File: src/rtl/seq_detector_if.sv
// Bit-stream bundle between the flip-flop stage and the pattern detector.
//   din       : serial data bit (q of the upstream flop)
//   din_vld   : din qualifier, bit is consumed only when high
//   match     : registered one-cycle hit pulse
//   match_cnt : saturating hit count since reset
//   hist      : current shift history, MSB is the oldest bit
// master = bit-stream producer / status consumer, slave = detector.
interface seq_detector_if #(
  parameter int unsigned PAT_LEN = 4,
  parameter int unsigned CNT_W   = 8
);
  logic               din;
  logic               din_vld;
  logic               match;
  logic [CNT_W-1:0]   match_cnt;
  logic [PAT_LEN-1:0] hist;

  modport master (
    output din, din_vld,
    input  match, match_cnt, hist
  );

  modport slave (
    input  din, din_vld,
    output match, match_cnt, hist
  );
endinterface

File: src/rtl/seq_detector.sv
// Serial pattern detector for the registered q stream of the flip-flop stage.
// Flags every occurrence of a PAT_LEN-bit PATTERN (MSB = oldest bit) in the
// valid-qualified bit stream and keeps a saturating hit count.
// Ports:
//   clk : rising-edge clock
//   rst : synchronous reset, active-high, overrides din_vld
//   bus : seq_detector_if slave (din, din_vld in; match, match_cnt, hist out)
// Parameters:
//   PAT_LEN : pattern length, 2..32
//   PATTERN : target pattern, must fit in PAT_LEN bits
//   OVERLAP : 1 = hits may share trailing bits, 0 = history restarts after a hit
//   CNT_W   : match counter width
module seq_detector #(
  parameter int unsigned PAT_LEN = 4,
  parameter logic [31:0] PATTERN = 32'b1011,
  parameter bit          OVERLAP = 1'b1,
  parameter int unsigned CNT_W   = 8
) (
  input  logic          clk,
  input  logic          rst,
  seq_detector_if.slave bus
);

  // Fill counter needs to represent 0..PAT_LEN inclusive.
  localparam int unsigned FILL_W = $clog2(PAT_LEN + 1);
  localparam logic [FILL_W-1:0] FILL_FULL = FILL_W'(PAT_LEN);

  generate
    if (PAT_LEN < 2 || PAT_LEN > 32) begin : g_bad_len
      $error("seq_detector: PAT_LEN must be in 2..32");
    end
    if ((PATTERN >> PAT_LEN) != 32'd0) begin : g_bad_pattern
      $error("seq_detector: PATTERN is wider than PAT_LEN");
    end
    if (CNT_W < 1) begin : g_bad_cnt
      $error("seq_detector: CNT_W must be at least 1");
    end
  endgenerate

  logic [PAT_LEN-1:0] hist_q;
  logic [FILL_W-1:0]  fill_q;
  logic               match_q;
  logic [CNT_W-1:0]   cnt_q;

  logic [PAT_LEN-1:0] hist_n;
  logic [FILL_W-1:0]  fill_n;
  logic               hit;

  // Next-state view assuming the current bit is accepted; only used when
  // din_vld is high, so din never reaches match without a register between.
  always_comb begin
    hist_n = {hist_q[PAT_LEN-2:0], bus.din};
    fill_n = (fill_q == FILL_FULL) ? FILL_FULL : fill_q + 1'b1;
    // Requiring a full fill keeps reset zeros in hist from ever matching.
    hit    = (fill_n == FILL_FULL) && (hist_n == PATTERN[PAT_LEN-1:0]);
  end

  always_ff @(posedge clk) begin
    if (rst) begin
      hist_q  <= '0;
      fill_q  <= '0;
      match_q <= 1'b0;
      cnt_q   <= '0;
    end else if (bus.din_vld) begin
      hist_q  <= hist_n;
      match_q <= hit;
      // Without overlap the history bits stay visible but no longer count.
      fill_q  <= (hit && !OVERLAP) ? '0 : fill_n;
      if (hit && (cnt_q != '1)) begin
        cnt_q <= cnt_q + 1'b1;
      end
    end else begin
      match_q <= 1'b0;
    end
  end

  assign bus.match     = match_q;
  assign bus.match_cnt = cnt_q;
  assign bus.hist      = hist_q;

endmodule

File: src/flat_wrapper.sv
// flat-port wrapper written by rule: the top's interface ports become plain ports
module seq_detector_flat 
#(
  parameter int unsigned PAT_LEN = 4,
  parameter logic [31:0] PATTERN = 32'b1011,
  parameter bit          OVERLAP = 1'b1,
  parameter int unsigned CNT_W   = 8
)
  (clk, rst, bus_din, bus_din_vld, bus_match, bus_match_cnt, bus_hist);
  seq_detector_if #(.PAT_LEN(PAT_LEN), .CNT_W(CNT_W)) bus_i ();
  input  logic clk;
  input  logic rst;
  input wire logic [$bits(bus_i.din)-1:0] bus_din;
  input wire logic [$bits(bus_i.din_vld)-1:0] bus_din_vld;
  output wire logic [$bits(bus_i.match)-1:0] bus_match;
  output wire logic [$bits(bus_i.match_cnt)-1:0] bus_match_cnt;
  output wire logic [$bits(bus_i.hist)-1:0] bus_hist;
  assign bus_i.din = bus_din;
  assign bus_i.din_vld = bus_din_vld;
  assign bus_match = bus_i.match;
  assign bus_match_cnt = bus_i.match_cnt;
  assign bus_hist = bus_i.hist;
  seq_detector #(.PAT_LEN(PAT_LEN), .PATTERN(PATTERN), .OVERLAP(OVERLAP), .CNT_W(CNT_W)) u_core (.clk(clk), .rst(rst), .bus(bus_i));
endmodule
File: config.mk
export PLATFORM = asap7
export DESIGN_NAME = seq_detector_flat
export DESIGN_NICKNAME = d
export VERILOG_FILES = /design/src/rtl/seq_detector_if.sv /design/src/rtl/seq_detector.sv /design/src/flat_wrapper.sv
export SDC_FILE = /design/constraint.sdc
export NUM_CORES = 1
export LEC_CHECK = 0
export BUFFER_PORTS_ARGS = -buffer_cell BUFx2_ASAP7_75t_R
export CAP_MARGIN = 20
export CORE_MARGIN = 0.5
export CORE_UTILIZATION = 50
export CORNER = BC
export DETAILED_ROUTE_END_ITERATION = 6
export GPL_TIMING_DRIVEN = 0
export PLACE_DENSITY = 0.71
export SETUP_SLACK_MARGIN = 30.0
export SLEW_MARGIN = 10
export SYNTH_ARGS = -nofsm -noshare
export SYNTH_HDL_FRONTEND = slang
export SYNTH_SLANG_ARGS = --single-unit
File: constraint.sdc
# times in ps, capacitances in fF
create_clock -name clk -period 492 [get_ports clk]
set_input_delay 73.8 -clock clk [delete_from_list [all_inputs] [get_ports clk]]
set_output_delay 73.8 -clock clk [all_outputs]
set_load 5 [all_outputs]
# Yosys cells after proc, flatten, opt, wreduce, memory -nomap -nowiden
# Index checks and enable logic that the tools add are counted.
dict set report totals {
  n_memories 0
  ff_bits 16
  in_bits 4
  mem_bits_rw 0
  output_inout_bits 13
  mem_bits_ro 0
  latchBits 0
}
dict set report classes {
  add_sub_neg 2
  n_reduce_logical 4
  mux 1
  bitwise 1
  n_div 0
  eq_ne 4
  shifts 0
  magnitude_cmp 0
  n_mul 0
}
# operator count
set op_table {}
lappend op_table {{$add A8 B1 Y8 const B} 1}
lappend op_table {{$ne A8 B8 Y1 const B} 1}
lappend op_table {{$eq A3 B3 Y1 const B} 2}
lappend op_table {{$eq A4 B4 Y1 const B} 1}
lappend op_table {{$add A3 B1 Y3 const B} 1}
lappend op_table {{$mux W3} 1}
lappend op_table {{$logic_and A1 B1 Y1} 2}
lappend op_table {{$reduce_and A2 Y1} 1}
lappend op_table {{$reduce_or A2 Y1} 1}
lappend op_table {{$not A1 Y1} 1}

# Logic depth before layout (Yosys ltp)
# Gate-level depths: netlist of the first run.
dict set report logic_depth {
  word_depth 6
  depth_mapped 6
  mapped_depth_nobuf 5
}

# Least setup slack after synthesis of the first run
# OpenSTA, ideal clock, no wires.
dict set report synth_timing {
  kind {register -> register}
  startpoint {register u_core.cnt_q[0], in the netlist u_core.bus.match_cnt[0]}
  endpoint {register u_core.cnt_q[6], in the netlist u_core.bus.match_cnt[6]}
  path_buffers 1
  path_stages_with_launch 7
  arrival_time_ps 177.0
  t_required_ps 476.8
  setup_slack_ps 299.8
  cell_sequence {DFFHQNx1 INVx1 AND5x1 OA211x2 BUFx6f AO21x1 AND3x2}
}
dict set report synth_via {
  elab_chain_cells 3
  elab_cells_between_ends 4
  classes_between {add/sub: 1; eq/ne: 1; reduce/logical: 2}
}
# element line
set synth_lines {}
lappend synth_lines {{start, declared} seq_detector.sv:43} ;# logic [CNT_W-1:0] cnt_q;
lappend synth_lines {{start signal, assigned} seq_detector.sv:70} ;# cnt_q <= cnt_q + 1'b1;
lappend synth_lines {{parallel branches: the longest is 3 deep, another holds $add A8 B1 Y8} -}
# Several ways; the timed one is not identified.
# A chain may end at the register's enable or synchronous reset.

# Final worst setup path of the first run
dict set report layout_timing {
  startpoint {register u_core.cnt_q[0], in the netlist u_core.bus.match_cnt[0]}
  endpoint {output bus_match_cnt[0]}
}
# element line
set layout_rtl {}
lappend layout_rtl {{end, declared} flat_wrapper.sv:16} ;# output wire logic [$bits(bus_i.match_cnt)-1:0] bus_match_cnt;
# No word-level cell between the ends.

==> metrics, run 1 <==
status completed; I/O pin cnt 17; VDD IR max between 0.002 and 0.0025 V; site row count 17; CP Data Arrival Time 126 ps; Core ar. 21.3 um2; Max-cap violations 0; clock period minus worst slack roughly 200 ps; Num CTS Buffers 3; Setup TNS 0 ps; worst skew pair latency 32 ps; CTS tree done; CTS H-tree depth 1; Cell variety after synth 25; Crit Path Max Fanout 6; placed inst area ~13 um2; Die H 5.71 um; fraction of layout cells with a size suffix above 1 about two fifths; Clock Sinks 16; first-pass GRT wire length roughly 290 um; syn avg cell area ~0.13 um2; DRT iter0 DRCs 19; DR WL M4 10 um; #FFs+latches synth 16; Final Cycle Share 40.7%; Remaining Overflow, GRT 0; total track usage 6.86%; largest net degree at the start of global routing 11; CP Class reg -> out; skew final 1.83 ps; Residual DRC 0; CP Launch Type register; Finished Cell Area 13.5 um2; Area growth syn-to-layout 21.4%; CTS clock-pin slew for the worst setup and hold paths 19 ps; die area 32.6 um2; number of global-route vias before repair 746; total vias in the final route 766; Final Hold Viols 0; Syn Nets 88; Slew Limit Fails 0; Max Buffers Root-to-Sink 2; Synth Cell Area 11.1 um2; nets 109; CTS resizes 0; antenna cells 0; f_max 5000 MHz; LEAKAGE 7.68 nW; Routed Antenna Nets 0; Seq/Total Area, Yosys 42.0%; power per standard cell area 6180 mW/mm2; Yosys top cell area share 42.0%; RSZ-0062 raised after global routing false; DRT M2 WL 67 um; hold crit path type reg -> reg; Port Buffer Count 16; WL M3 slightly below 80 um; largest cells by area after synthesis DFFHQNx1 42%, OA211x2 8.4%, INVx1 6.3%; DP HPWL 128 um; Rel. slew slack 86.7%; GP Congestion 0.498; CTS root buffer BUFx2; DRT Wirelength between 150 and 200 um; Avg Vias per Cell between 5 and 6; Synth area leader DFFHQNx1; Gate Count Post-Synth 84; DR WL/cell 1.19 um; Initial Util a little over half; DR pass1 iterations 2; Slew @ Worst Pin 42.5 ps; Worst Path Required between 400 and 500 ps; Filler Cell Count 121; Synth warnings 1; Chip Width 5.71 um; crit end category primary output; Post-CTS Hold Buffers 0; endpoints failing setup 0; Setup Fix Bufs, Post-CTS 0
-- report_power, final --
part	internal [mW]	switching, mW
clock network	0.00833	0.0147
registers	0.0502	0.00133
logic	0.00385	0.00501
-- sequential cells by signal, indices dropped and copies added (netlist names) --
signal and cells:
u_core.bus.match 1, u_core.bus.match_cnt 8, u_core.bus.hist 4, u_core.fill_q 3
-- metal layers --
metal  track usage [%]  share of wire [%]  up-vias
M1                   -                  -      321
M4                2.53                6.1       12
M2                15.3                 41      400
M3                12.1                 47       33
M6                   0                  0        0
M7                   0                  0        -
M5                4.18                4.3        0
-- logic make-up (layout without fill, tap and decap cells) --
logic type	Yosys count	after routing	synth area share, %
compound gates	17	17	17.8
buf+inv	21	40	9.97
flops	16	16	42.0
simple gates	27	27	25.7
xor+xnor	3	3	4.46
-- cell usage in the layout, fill, tap and decap left out, drive strengths merged --
cell type	n
BUF	22
INV	18
DFFHQN	16
OA211	8
NAND2	5
AND3	5
NOR2	4
OR4	3
AO21	3
AND2	3
XNOR2	3
OR5	2
AOI211	2
OA21	2
AND5	2
NAND3	1
OAI21	1
AOI21	1
OR3	1
NOR3	1
-- final cells by class --
type                    count  area (um2)  share of cell area [%]
multi-input cells          47        5.34                    39.6
plain buffers               3       0.292                    2.16
flip-flops and latches     16        4.67                    34.6
repair buffers             16        1.17                    8.65
inverters                  18       0.816                    6.05
well taps                  34       0.991                    7.35
clock buffers               3       0.219                    1.62
-- per-stage QoR --
| stage | instances | total power, mW | setup slack [ps] | hold WS, ps | utilization, % |
|---|---|---|---|---|---|
| 6_report | 137 | 0.0834 | 292 | 38.8 | 63.3 |
| 5_1_grt | 137 | 0.0854 | 287 | 41.0 | 63.3 |
| 4_1_cts | 137 | 0.0835 | 292 | 39.4 | 63.3 |
| 3_5_place_dp | 134 | 0.0623 | 287 | 39.4 | 62.2 |
| 3_3_place_gp | 134 | 0.0622 | 288 | 38.5 | 62.2 |
| 2_1_floorplan | 84 | 0.0599 | 300 | 37.0 | - |
-- path summary, 6_finish.rpt --
check	from	to	slack, ps	depth (start not counted)
worst max-delay path	u_core.bus.match_cnt[0]	bus_match_cnt[0]	292	2
worst max register to register	u_core.bus.match_cnt[4]	u_core.bus.match_cnt[6]	297	6
worst min-delay path	u_core.bus.match_cnt[7]	u_core.bus.match_cnt[7]	39	1
worst min register to register	u_core.bus.match_cnt[7]	u_core.bus.match_cnt[7]	39	1
-- synthesized netlist by cell type --
library cell  number
INVx1             16
AND5x2             1
DFFHQNx1          16
AOI211x1           2
AND3x1             4
XNOR2x1            1
BUFx2              2
AND5x1             1
NOR3x1             1
OR4x1              3
OR3x1              1
OR5x1              2
AO21x1             3
AND2x2             3
NAND2x1            5
NAND3x1            1
OAI21x1            1
INVx2              2
AOI21x1            1
XNOR2x2            2
BUFx6f             1
OA21x2             2
OA211x2            8
NOR2x1             4
AND3x2             1
-- worst max-delay path: stages (launching register included) --
cell	delay, ps
DFFHQNx1	53
INVx1	18
BUFx2	23
No activity file was read; power rests on OpenSTA's default activity.
==> run 2, diff against run 1 <==
- clock period: 492 -> 205 ps (I/O delays scaled with it)
==> run 2 against run 1 <==
  * Power rose by 150%
  * Via count grew 6.0%
  * Combinational power is 140% higher
  * Critical endpoint is now u_core.bus.match_cnt[6]
  * Register-to-register slack got worse by 270 ps
  * Largest power group unchanged
  * Sequential share of layout area shrank 1.8 points
  * Largest cell class unchanged
==> metrics, run 2 (synthesis results as in run 1) <==
status completed (unchanged); CP Buf/Inv Count 1 (was 2); DR pass1 iterations 2 (unchanged); M3 Usage GRT 14.2% (was 12.1%); Largest delay share family, worst path simple AND/OR/NAND/NOR gates (was flip-flops); GP Congestion 0.483 (was 0.498); CTS resizes 0 (unchanged); Area growth syn-to-layout 29.1% (was 21.4%); nets 117 (was 109); CP max stage delay 45 ps (was 53 ps); slowest CP cell DFFHQNx2 (was DFFHQNx1); first-pass GRT wire length 312 um (was 291 um); worst skew pair latency 32 ps (about the same); max reg flops 8 (unchanged); Die H 5.71 um (unchanged); CP Data Arrival Time 201 ps (was 126 ps); Max-cap violations 0 (unchanged); CTS tree done (unchanged); Core ar. 21.3 um2 (unchanged); power per standard cell area 14500 mW/mm2 (was 6180 mW/mm2); I/O pin cnt 17 (unchanged); endpoints failing setup 0 (unchanged); DP Cell Count 134 (unchanged); Port Buffer Count 16 (unchanged); Final Hold Viols 0 (unchanged); Rel. slew slack 87.2% (was 86.7%); DRT Wirelength 171 um (was 163 um); LEAKAGE 9.12 nW (was 7.68 nW); Num CTS Buffers 3 (unchanged); leading cell type in the layout, fill and taps excluded BUFx2 (unchanged); Residual DRC 0 (unchanged); busiest grt layer M2 (unchanged); CTS clock-pin slew for the worst setup and hold paths 20 ps (was 19 ps); Setup TNS 0 ps (unchanged); die area 32.6 um2 (unchanged); fraction of layout cells with a size suffix above 1 50.0% (was 39.8%); total track usage 7.32% (was 6.86%); Crit Path Max Fanout 6 (unchanged); site row count 17 (unchanged); RSZ-0062 raised after global routing true (was false); VDD IR max 0.00482 V (was 0.00211 V); Finished Cell Area 14.3 um2 (was 13.5 um2); antenna cells 0 (unchanged); worst-path cell chain OR4x1 > AND5x1 > OA211x2 > BUFx6f > NAND3x1 > AND3x2 (was INVx1 > BUFx2); DP HPWL 127 um (was 128 um); Routed Antenna Nets 0 (unchanged); GR Util M4 2.03% (was 2.53%); Clock Sinks 16 (unchanged); Initial Util 52.1% (unchanged); number of global-route vias before repair 772 (was 746); WHS 9.37 ps (was 38.8 ps); Worst Path Required 231 ps (was 418 ps); DR WL/cell 1.17 um (was 1.19 um); CP Launch Type register (unchanged); hold crit path type in -> reg (was reg -> reg); f_max 5700 MHz; Slew @ Worst Pin 41.1 ps (was 42.5 ps); most frequent cells in the layout 22 x BUFx2, 13 x INVx1, 13 x DFFHQNx1 (was 21 x BUFx2, 16 x INVx1, 16 x DFFHQNx1); Remaining Overflow, GRT 0 (unchanged); CTS H-tree depth 1 (unchanged); Chip Width 5.71 um (unchanged); Slew Limit Fails 0 (unchanged); largest net degree at the start of global routing 11 (unchanged); placed inst area 13.4 um2 (was 13.3 um2); CP Class reg -> reg (was reg -> out); Tot Pwr 0.208 mW (was 0.0834 mW); Final Cycle Share 85.6%; Avg Vias per Cell 5.56 (was 5.59); crit end category register (was primary output); Max Buffers Root-to-Sink 2 (unchanged); fin cells 146 (was 137); CTS root buffer BUFx2 (unchanged); clock period minus worst slack 175 ps; total vias in the final route 812 (was 766); skew final 2.50 ps (was 1.83 ps); M2 global-route usage 15.2% (was 15.3%); Post-CTS Hold Buffers 0 (unchanged); DRT iter0 DRCs 9 (was 19)
## run 2: area by class of cell
class                           instances  area (um2)
Inverter                               18       0.860
Multi-Input combinational cell         47        5.34
Sequential cell                        16        4.71
Fill cell                             112        6.97
Timing Repair Buffer                   24        1.87
Clock buffer                            4       0.292
Tap cell                               34       0.991
Buffer                                  3       0.292
## run 2: report_power, final
part	internal, mW	total [mW]	switching, mW	leakage, nW
logic	0.00924	0.0212	0.0120	6.19
registers	0.120	0.124	0.00312	2.76
clock network	0.0261	0.0628	0.0368	0.174
total	0.156	0.208	0.0519	9.12
## run 2: what timing repair did
item | CTS | global route
endpoints found under the setup margin | 4 | 2
pin swaps | 1 | 3
setup buffers | 5 | 3
## run 2: layer usage
metal | share of wire, % | routed length [um]
M2 | 39 | 67
M3 | 47 | 81
M4 | 6.4 | 11
M5 | 5.8 | 10
M6 | 0 | 0
M7 | 0 | 0
## run 2: path summary, 6_finish.rpt
kind                                 from                      end  slack [ps]  cells after the start
hold reg to reg   u_core.bus.match_cnt[7]  u_core.bus.match_cnt[7]          47                      2
setup / recovery  u_core.bus.match_cnt[4]  u_core.bus.match_cnt[6]          30                      6
setup reg to reg  u_core.bus.match_cnt[4]  u_core.bus.match_cnt[6]          30                      6
hold / removal                        rst  u_core.bus.match_cnt[7]           9                      2
## run 2: per-stage QoR
step	utilization [%]	worst slack, ps
final	67.3	29.5
after global routing	67.3	24.8
after CTS	66.1	31.1
after detailed placement	62.7	13.4
after global placement	62.7	14.7
after floorplan	-	20.4
==> run 3, diff against run 2 <==
- BUFFER_PORTS_ARGS: -buffer_cell BUFx2_ASAP7_75t_R -> unset
- DONT_BUFFER_PORTS: unset -> 1
- PLACE_DENSITY: 0.71 -> 0.65
==> run 3 against run 2 <==
  * Wire length is 1.8% higher
  * Critical path type unchanged
  * Count of clock-buffer cells in the layout stayed put
  * Design area is 0.30% lower
  * Global-route usage is 0.26 points lower
  * Power is 2.7% higher
  * Maximum frequency is 0.23% lower
  * Clock power is 11% higher
  * Register-to-register slack hardly changed
  * Cell count is 2.7% lower
  * Die area stayed put
  * Largest cell class unchanged
  * Clock skew is 0.40 ps lower
  * Sequential power hardly changed
==> metrics, run 3 (synthesis results as in run 1) <==
status completed (unchanged); Clock Sinks 16 (unchanged); leading cell type in the layout, fill and taps excluded BUFx3 (was BUFx2); site row count 17 (unchanged); Rel. slew slack 85.4% (was 87.2%); DRT Wirelength 174 um (was 171 um); total vias in the final route 798 (was 812); Num CTS Buffers 3 (unchanged); CP Data Arrival Time 203 ps (was 201 ps); number of global-route vias before repair 736 (was 772); Initial Util 52.1% (unchanged); most frequent cells in the layout 19 x BUFx3, 13 x DFFHQNx1, 12 x INVx1 (was 22 x BUFx2, 13 x INVx1, 13 x DFFHQNx1); clock period minus worst slack 176 ps (was 175 ps); HP Start bus_din (was rst); worst skew pair latency 32 ps (about the same); endpoints failing setup 0 (unchanged); VDD IR max 0.00572 V (was 0.00482 V); Max-cap violations 0 (unchanged); CTS clock-pin slew for the worst setup and hold paths 21 ps (was 20 ps); Worst Path Required 232 ps (was 231 ps); LEAKAGE 9.88 nW (was 9.12 nW); Core ar. 21.3 um2 (unchanged); skew final 2.10 ps (was 2.50 ps); Routed Antenna Nets 0 (unchanged); DR pass1 iterations 3 (was 2); DR WL/cell 1.23 um (was 1.17 um); nets 113 (was 117); max reg flops 8 (unchanged); Crit Path Max Fanout 6 (unchanged); CP Class reg -> reg (unchanged); RSZ-0062 raised after global routing true (unchanged); WL M3 81 um (unchanged); largest net degree at the start of global routing 11 (unchanged); DRT iter0 DRCs 13 (was 9); DR WL M4 12 um (was 11 um); Final Cycle Share 85.8% (was 85.6%); Tot Pwr 0.213 mW (was 0.208 mW); hold crit path type in -> reg (unchanged); CTS root buffer BUFx2 (unchanged); Die H 5.71 um (unchanged); CTS tree done (unchanged); Remaining Overflow, GRT 0 (unchanged); fraction of layout cells with a size suffix above 1 49.1% (was 50.0%); Slew Limit Fails 0 (unchanged); Slew @ Worst Pin 46.9 ps (was 41.1 ps); I/O pin cnt 17 (unchanged); Max Buffers Root-to-Sink 2 (unchanged); Avg Vias per Cell 5.62 (was 5.56); Residual DRC 0 (unchanged); crit end category register (unchanged); Port Buffer Count 0 (was 16); Area growth syn-to-layout 28.7% (was 29.1%); Setup TNS 0 ps (unchanged); Chip Width 5.71 um (unchanged); Final Hold Viols 0 (unchanged); CTS H-tree depth 1 (unchanged); power per standard cell area 14900 mW/mm2 (was 14500 mW/mm2); total track usage 7.06% (was 7.32%); DP HPWL 122 um (was 127 um); GP Congestion 0.508 (was 0.483); DRT M2 WL 71 um (was 67 um); CP startpoint u_core.bus.match_cnt[4] (unchanged); f_max 5690 MHz (was 5700 MHz); CP Launch Type register (unchanged); antenna cells 0 (unchanged); Filler Cell Count 117 (was 112); first-pass GRT wire length 294 um (was 312 um); worst reg2reg path startpoint u_core.bus.match_cnt[4] (unchanged); die area 32.6 um2 (unchanged)
==> run 3: changes by cell type in the layout (fill, tap and decap cells not counted), sizes merged <==
| cell | change |
|---|---|
| BUF | -4 |
==> run 3: area by class of cell <==
| cell class | instances | area, um2 | area share (%) |
|---|---|---|---|
| well taps | 34 | 0.991 | 6.93 |
| plain buffers | 3 | 0.292 | 2.04 |
| multi-input cells | 47 | 5.34 | 37.3 |
| flip-flops and latches | 16 | 4.71 | 32.9 |
| inverters | 18 | 0.904 | 6.32 |
| repair buffers | 20 | 1.74 | 12.1 |
| clock buffers | 4 | 0.335 | 2.34 |
==> run 3: worst paths after layout <==
check | end | slack, ps | cells past startpoint
min reg2reg | u_core.bus.match_cnt[7] | 47 | 2
max | u_core.bus.match_cnt[6] | 29 | 6
max reg2reg | u_core.bus.match_cnt[6] | 29 | 6
min | u_core.bus.hist[0] | 5 | 1
==> run 3: report_power, final <==
group	switching (mW)	internal, mW
clock network	0.0379	0.0315
logic	0.0118	0.00873
registers	0.00277	0.120
==> run 3: timing repair <==
| action | CTS | global route |
|---|---|---|
| hold endpoints to repair | 4 | 0 |
| gates resized for setup | 1 | 2 |
| setup buffers | 11 | 8 |
| hold buffers | 1 | 0 |
| pin swaps | 1 | 1 |
| setup endpoints to repair | 5 | 5 |
==> run 3: critical path, cell delays in order (launching register included) <==
cell and delay (ps):
DFFHQNx2 45, OR4x1 32, AND5x1 18, OA211x2 26
BUFx6f 15, NAND3x1 11, AND3x2 21
==> run 3: routing by layer <==
layer  track usage, %  part of all wire (%)  up-vias
M6                  0                     0        0
M1                  -                     -      329
M3               12.5                    47       36
M5               4.18                   4.6        0
M7                  0                     0        -
M4               2.66                   6.9       13
M2               15.7                    41      420
==> run 3: metrics by stage <==
step	utilization [%]	std cells	area (um2)	setup WS, ps	hold slack, ps
after global placement	57.2	118	12.2	14.7	26.2
after detailed placement	57.2	118	12.2	13.1	26.2
after global routing	67.1	142	14.3	26.3	2.73
after floorplan	-	84	11.2	20.4	25.5
after CTS	63.7	134	13.6	29.4	4.71
final	67.1	142	14.3	29.1	5.25
